--- src/rtl/led_seq_pkg.sv ---
// Shared constants and types for the Avalon LED sequencer.
// Mode encodings, FSM states and bounce direction live here.
package led_seq_pkg;

    localparam int LED_W_DEF = 8;

    localparam logic [1:0] MODE_ROTL   = 2'd0;
    localparam logic [1:0] MODE_ROTR   = 2'd1;
    localparam logic [1:0] MODE_BOUNCE = 2'd2;
    localparam logic [1:0] MODE_COUNT  = 2'd3;

    typedef enum logic [1:0] {
        ST_IDLE,
        ST_SEED_RD,
        ST_WR,
        ST_WAIT_TICK
    } state_t;

    typedef enum logic {
        DIR_LEFT  = 1'b0,
        DIR_RIGHT = 1'b1
    } dir_t;

endpackage

--- src/rtl/avalon_led_sequencer_if.sv ---
// Avalon-MM bus bundle between the sequencer (master)
// and the LED register slave.
interface avalon_led_sequencer_if;

    logic        address;
    logic        read;
    logic [31:0] readdata;
    logic        write;
    logic [31:0] writedata;
    logic        waitrequest;

    modport master (
        output address,
        output read,
        output write,
        output writedata,
        input  readdata,
        input  waitrequest
    );

    modport slave (
        input  address,
        input  read,
        input  write,
        input  writedata,
        output readdata,
        output waitrequest
    );

endinterface

--- src/rtl/led_pattern_next.sv ---
// Combinational next-pattern function for the LED animation.
// Bounce reverses at either end; count wraps naturally.
module led_pattern_next
    import led_seq_pkg::*;
#(
    parameter int LED_W = LED_W_DEF
) (
    input  logic [LED_W-1:0] p,
    input  logic [1:0]       mode,
    input  dir_t             dir,
    output logic [LED_W-1:0] nxt,
    output dir_t             dir_nxt
);

    always_comb begin
        nxt     = p;
        dir_nxt = dir;
        unique case (mode)
            MODE_ROTL: nxt = {p[LED_W-2:0], p[LED_W-1]};
            MODE_ROTR: nxt = {p[0], p[LED_W-1:1]};
            MODE_BOUNCE: begin
                if (dir == DIR_LEFT) begin
                    if (p[LED_W-1]) begin
                        dir_nxt = DIR_RIGHT;
                        nxt     = p >> 1;
                    end else begin
                        nxt = p << 1;
                    end
                end else begin
                    if (p[0]) begin
                        dir_nxt = DIR_LEFT;
                        nxt     = p << 1;
                    end else begin
                        nxt = p >> 1;
                    end
                end
            end
            MODE_COUNT: nxt = p + LED_W'(1);
        endcase
    end

endmodule

--- src/rtl/avalon_led_sequencer.sv ---
// Avalon-MM master that seeds from the LED register once,
// then rewrites it with an animated pattern every tick.
module avalon_led_sequencer
    import led_seq_pkg::*;
#(
    parameter int TICK_CYCLES = 4,
    parameter int LED_W       = LED_W_DEF
) (
    input  logic                    clock_clk,
    input  logic                    reset_reset_n,
    input  logic                    enable,
    input  logic [1:0]              mode,
    avalon_led_sequencer_if.master  avm_m0,
    output logic [LED_W-1:0]        pattern,
    output logic                    busy
);

    localparam int CNT_W = (TICK_CYCLES > 2) ? $clog2(TICK_CYCLES) : 1;
    localparam logic [CNT_W-1:0] CNT_LAST = CNT_W'(TICK_CYCLES - 1);

    state_t           state_q, state_d;
    logic [CNT_W-1:0] cnt_q, cnt_d;
    logic [LED_W-1:0] nxt_q, nxt_d;
    logic [LED_W-1:0] pattern_q, pattern_d;
    dir_t             dir_q, dir_d;

    logic [LED_W-1:0] seed;
    logic [LED_W-1:0] f_nxt;
    dir_t             f_dir;
    logic             unused_rd;

    assign unused_rd = ^avm_m0.readdata;

    led_pattern_next #(
        .LED_W (LED_W)
    ) u_next (
        .p       (pattern_q),
        .mode    (mode),
        .dir     (dir_q),
        .nxt     (f_nxt),
        .dir_nxt (f_dir)
    );

    always_comb begin
        state_d   = state_q;
        cnt_d     = cnt_q;
        nxt_d     = nxt_q;
        pattern_d = pattern_q;
        dir_d     = dir_q;

        // An all-zero seed would freeze every mode except count.
        seed = avm_m0.readdata[LED_W-1:0];
        if (seed == '0 && mode != MODE_COUNT) begin
            seed = LED_W'(1);
        end

        unique case (state_q)
            ST_IDLE: begin
                if (enable) begin
                    state_d = ST_SEED_RD;
                end
            end
            ST_SEED_RD: begin
                if (!avm_m0.waitrequest) begin
                    nxt_d   = seed;
                    state_d = ST_WR;
                end
            end
            ST_WR: begin
                if (!avm_m0.waitrequest) begin
                    pattern_d = nxt_q;
                    cnt_d     = '0;
                    state_d   = enable ? ST_WAIT_TICK : ST_IDLE;
                end
            end
            ST_WAIT_TICK: begin
                cnt_d = cnt_q + CNT_W'(1);
                if (!enable) begin
                    state_d = ST_IDLE;
                end else if (cnt_q == CNT_LAST) begin
                    nxt_d   = f_nxt;
                    dir_d   = f_dir;
                    state_d = ST_WR;
                end
            end
            default: state_d = ST_IDLE;
        endcase
    end

    always_ff @(posedge clock_clk) begin
        if (!reset_reset_n) begin
            state_q   <= ST_IDLE;
            cnt_q     <= '0;
            nxt_q     <= '0;
            pattern_q <= '0;
            dir_q     <= DIR_LEFT;
        end else begin
            state_q   <= state_d;
            cnt_q     <= cnt_d;
            nxt_q     <= nxt_d;
            pattern_q <= pattern_d;
            dir_q     <= dir_d;
        end
    end

    assign avm_m0.address   = 1'b0;
    assign avm_m0.read      = (state_q == ST_SEED_RD);
    assign avm_m0.write     = (state_q == ST_WR);
    assign avm_m0.writedata = avm_m0.write ? 32'(nxt_q) : '0;
    assign pattern          = pattern_q;
    assign busy             = (state_q != ST_IDLE);

endmodule

--- src/flat_wrapper.sv ---
// flat-port wrapper written by rule: the top's interface ports become plain ports
module avalon_led_sequencer_flat import led_seq_pkg::*;
#(
    parameter int TICK_CYCLES = 4,
    parameter int LED_W       = LED_W_DEF
)
  (clock_clk, reset_reset_n, enable, mode, pattern, busy, avm_m0_address, avm_m0_read, avm_m0_write, avm_m0_writedata, avm_m0_readdata, avm_m0_waitrequest);
  avalon_led_sequencer_if avm_m0_i ();
  input  logic clock_clk;
  input  logic reset_reset_n;
  input  logic enable;
  input  logic [1:0] mode;
  output logic [LED_W-1:0] pattern;
  output logic busy;
  output wire logic [$bits(avm_m0_i.address)-1:0] avm_m0_address;
  output wire logic [$bits(avm_m0_i.read)-1:0] avm_m0_read;
  output wire logic [$bits(avm_m0_i.write)-1:0] avm_m0_write;
  output wire logic [$bits(avm_m0_i.writedata)-1:0] avm_m0_writedata;
  input wire logic [$bits(avm_m0_i.readdata)-1:0] avm_m0_readdata;
  input wire logic [$bits(avm_m0_i.waitrequest)-1:0] avm_m0_waitrequest;
  assign avm_m0_address = avm_m0_i.address;
  assign avm_m0_read = avm_m0_i.read;
  assign avm_m0_write = avm_m0_i.write;
  assign avm_m0_writedata = avm_m0_i.writedata;
  assign avm_m0_i.readdata = avm_m0_readdata;
  assign avm_m0_i.waitrequest = avm_m0_waitrequest;
  avalon_led_sequencer #(.TICK_CYCLES(TICK_CYCLES), .LED_W(LED_W)) u_core (.clock_clk(clock_clk), .reset_reset_n(reset_reset_n), .enable(enable), .mode(mode), .avm_m0(avm_m0_i), .pattern(pattern), .busy(busy));
endmodule
--- config.mk ---
export PLATFORM = ihp-sg13g2
export DESIGN_NAME = avalon_led_sequencer_flat
export DESIGN_NICKNAME = d
export VERILOG_FILES = /design/src/rtl/led_seq_pkg.sv /design/src/rtl/avalon_led_sequencer_if.sv /design/src/rtl/led_pattern_next.sv /design/src/rtl/avalon_led_sequencer.sv /design/src/flat_wrapper.sv
export SDC_FILE = /design/constraint.sdc
export NUM_CORES = 1
export LEC_CHECK = 0
export BUFFER_PORTS_ARGS = -buffer_cell sg13g2_buf_2
export CAP_MARGIN = 10
export CORE_ASPECT_RATIO = 1.25
export CORE_MARGIN = 20
export CORE_UTILIZATION = 50
export CTS_BUF_LIST = sg13g2_buf_8
export DETAILED_ROUTE_END_ITERATION = 10
export PLACE_DENSITY_LB_ADDON = 0.25
export REMOVE_ABC_BUFFERS = 1
export SLEW_MARGIN = 15
export SYNTH_ARGS = -nofsm -noshare
export SYNTH_HDL_FRONTEND = slang
export SYNTH_HIERARCHICAL = 1
export SYNTH_SLANG_ARGS = --single-unit
--- constraint.sdc ---
create_clock -name clock_clk -period 2 [get_ports clock_clk]
set_input_delay 0.2 -clock clock_clk [delete_from_list [all_inputs] [get_ports clock_clk]]
set_output_delay 0.2 -clock clock_clk [all_outputs]
set_load 0.03 [all_outputs]
==> qor.yml <==
finish:
  diodes: 0
  multiInputGateArea_sq_um: 1660
  stdcell_count: 296
  stdcell_area_sq_um: 3610
  final_nets: 333
  fill_cells: 342
  final_common_cell: "buf_2"
  synthToLayoutAreaGrowth_pct: 17.1
  drive_gt1_frac: 0.155
  regArea_sq_um: 1030
  final_cell_mix: "buf_2, tielo, a21oi_1, dfrbpq_1, tiehi"
timing:
  max_freq_mhz: 734
  slew_viol_final: 0
  fin_worst_skew_ns: 0.00149
  layout_min_cycle_time_ns: 1.36
  tns_ns: 0
  hold_viol_final: 0
  slew_headroom: 0.897
  tightest_slew_ns: 0.259
  grt_setup_unrepaired: "no"
  drv_fanout: 0
  fin_crit_sh: 0.681
  setup_viol: 0
critical_path:
  path_cells: "buf_1 -> nor2b_1 -> buf_1 -> and2_1 -> buf_2"
  start_kind: "flop"
  ff2ff_path_depth: 8
  cp_data_required_time_ns: 1.80
  r2r_end: "u_core/nxt_q[4]"
  reg2reg_from: "u_core/dir_q"
  critPathCaptureType: "primary output"
  criticalPathCategory: "reg2out"
  r2r_slack_ns: 0.71
  cpMostUsedCell: "buf_1"
  cp_num_buf_inv: 3
  worst_path_largest_cell_delay_ns: 0.24
  arrival_ns: 1.16
  path_delay_family: "buffers and inverters"
  crit_fanout: 7
  cpMaxStageDelayCell: "dfrbpq_1"
power_and_ir_drop:
  p_seq_frac: 0.580
  leakage_nw: 148
  p_sw_mw: 0.205
  irDropWorstVdd_uv: 5620
  p_total_mw: 1.02
  p_clk_frac: 0.298
  power_density_nw_per_um2: 282
  pwr-share-comb: 0.123
  p_int_mw: 0.816
  p_sw_frac: 0.201
route:
  metal3_length_mm: 2.80
  viasPerCell: 5.30
  dr_wl_metal4_um: 53
  drc: 0
  drtIter0Drc: 117
  routedWlPerCell_um: 21.2
  finalWirelength_mm: 6.28
  detail_route.first_pass.iterations: 4
  antenna_left: 0
  vias: 1570
  wl_metal2_mm: 3.43
floorplanning:
  start_util: 0.530
  die_x_um: 110
  rows: 22
  num_tap_cells: 0
  core_region_area_sq_um: 5830
  die_area_sq_um: 14100
  die_height_um: 128
  io_pins: 82
clock_tree:
  postCtsSetupRepairBufs: 0
  cts_buffers: 5
  clk_path_buf_depth: 2
  clkTransAtPathRegs_ns: 0.03
  cts_hold_buf: 0
  insertion_delay_ns: 0.14
  h-tree-depth: 2
  clock-sinks: 21
  post_cts_resized: 0
  cts_tree: "done"
  cts_root_buffer: "buf_8"
min_path:
  min_from: "reset_reset_n"
  min_to: "u_core/dir_q"
  hold_class: "in2reg"
  min_delay_path_depth: 2
logic_synthesis:
  syn_inst: 231
  synth_area_per_cell_sq_um: 13.4
  ys_ff_latch: 21
  synth_cell_type_count: 34
  synth_ff_type: "dfrbpq_1"
  seq_area_frac_synth: 0.333
  yosys_warnings: 5
  netlist_area_sq_um: 3090
global_routing:
  grt_max_degree: 9
  grt.total_usage: 0.0633
  grt_pass1_vias: 1577
  grt_overflow: 0
  grt_pass1_wl_mm: 9.85
  antenna_found_initial: 0
placed_design:
  gp_congestion: 0.529
  io_buffers: 32
  dp.cells: 288
  post-dp-hpwl_mm: 5.08
  place_area_sq_um: 3480
outcome:
  status: "finished, final reports clean"
run:
  max_cap_viol_count: 0
==> cell usage after synthesis, types with 4 or more instances <==
master,count,area (sq um)
o21ai_1,13,118
nand3_1,5,45.4
inv_1,7,38.1
and2_1,12,109
nor2_1,17,123
mux2_1,10,181
buf_1,26,189
nor2b_1,13,118
nand2b_1,16,145
buf_8,4,94.3
buf_2,7,63.5
a221oi_1,4,58.1
a21oi_1,21,191
dfrbpq_1,21,1030
nand2_1,15,109
nor3_1,9,81.6
==> worst max-delay path by stage <==
stage / start / endpoint / slack (ns) / cells past startpoint
2_1_floorplan: u_core/state_q[1] / u_core/pattern[0] / 0.72 / 4
3_3_place_gp: mode[0] / u_core/nxt_q[4] / 0.69 / 9
3_5_place_dp: mode[0] / u_core/nxt_q[4] / 0.68 / 9
4_1_cts: u_core/state_q[1] / avm_m0_writedata[5] / 0.60 / 5
5_1_grt: u_core/state_q[1] / avm_m0_writedata[5] / 0.50 / 5
6_report: u_core/state_q[1] / avm_m0_writedata[1] / 0.64 / 5
==> power by group through the flow <==
stage | logic (mW) | clock network, mW | registers (mW)
after floorplan | 0.0837 | 0 | 0.597
after global placement | 0.122 | 0 | 0.597
after detailed placement | 0.122 | 0 | 0.597
after CTS | 0.123 | 0.308 | 0.592
after global routing | 0.138 | 0.324 | 0.593
final | 0.125 | 0.304 | 0.592
==> through the flow <==
stage	worst slack [ns]	utilization	hold WS (ns)
5_1_grt	0.499	0.620	0.237
3_3_place_gp	0.692	0.597	0.291
4_1_cts	0.602	0.620	0.229
2_1_floorplan	0.718	-	0.274
6_report	0.638	0.620	0.233
3_5_place_dp	0.682	0.597	0.295
==> registers in the layout, indices dropped and copies added, names as in the netlist <==
| register | cells |
|---|---|
| u_core/cnt_q | 2 |
| u_core/dir_q | 1 |
| u_core/nxt_q | 8 |
| u_core/pattern | 8 |
| u_core/state_q | 2 |
==> kinds of logic after synthesis <==
kind of cell	synth area share
other cells	0.00470
xor+xnor	0.0235
compound gates	0.138
mux	0.0653
flops	0.333
simple gates	0.311
buf+inv	0.125
==> final cells by class <==
class                   instances  share of cell area
clock buffers                   5              0.0326
clock inverters                 3             0.00452
inverters                       7              0.0105
multi-input cells             164               0.459
flip-flops and latches         21               0.285
tie cells                      46              0.0924
repair buffers                 50               0.116
==> routing by layer <==
metal,up-vias,global-route usage,part of all wire
Metal1,854,-,-
Metal2,696,0.169,0.55
Metal3,20,0.0948,0.45
Metal4,0,0,0.0084
Metal5,-,0,0
Note: power is estimated with default switching activity, not from simulation.
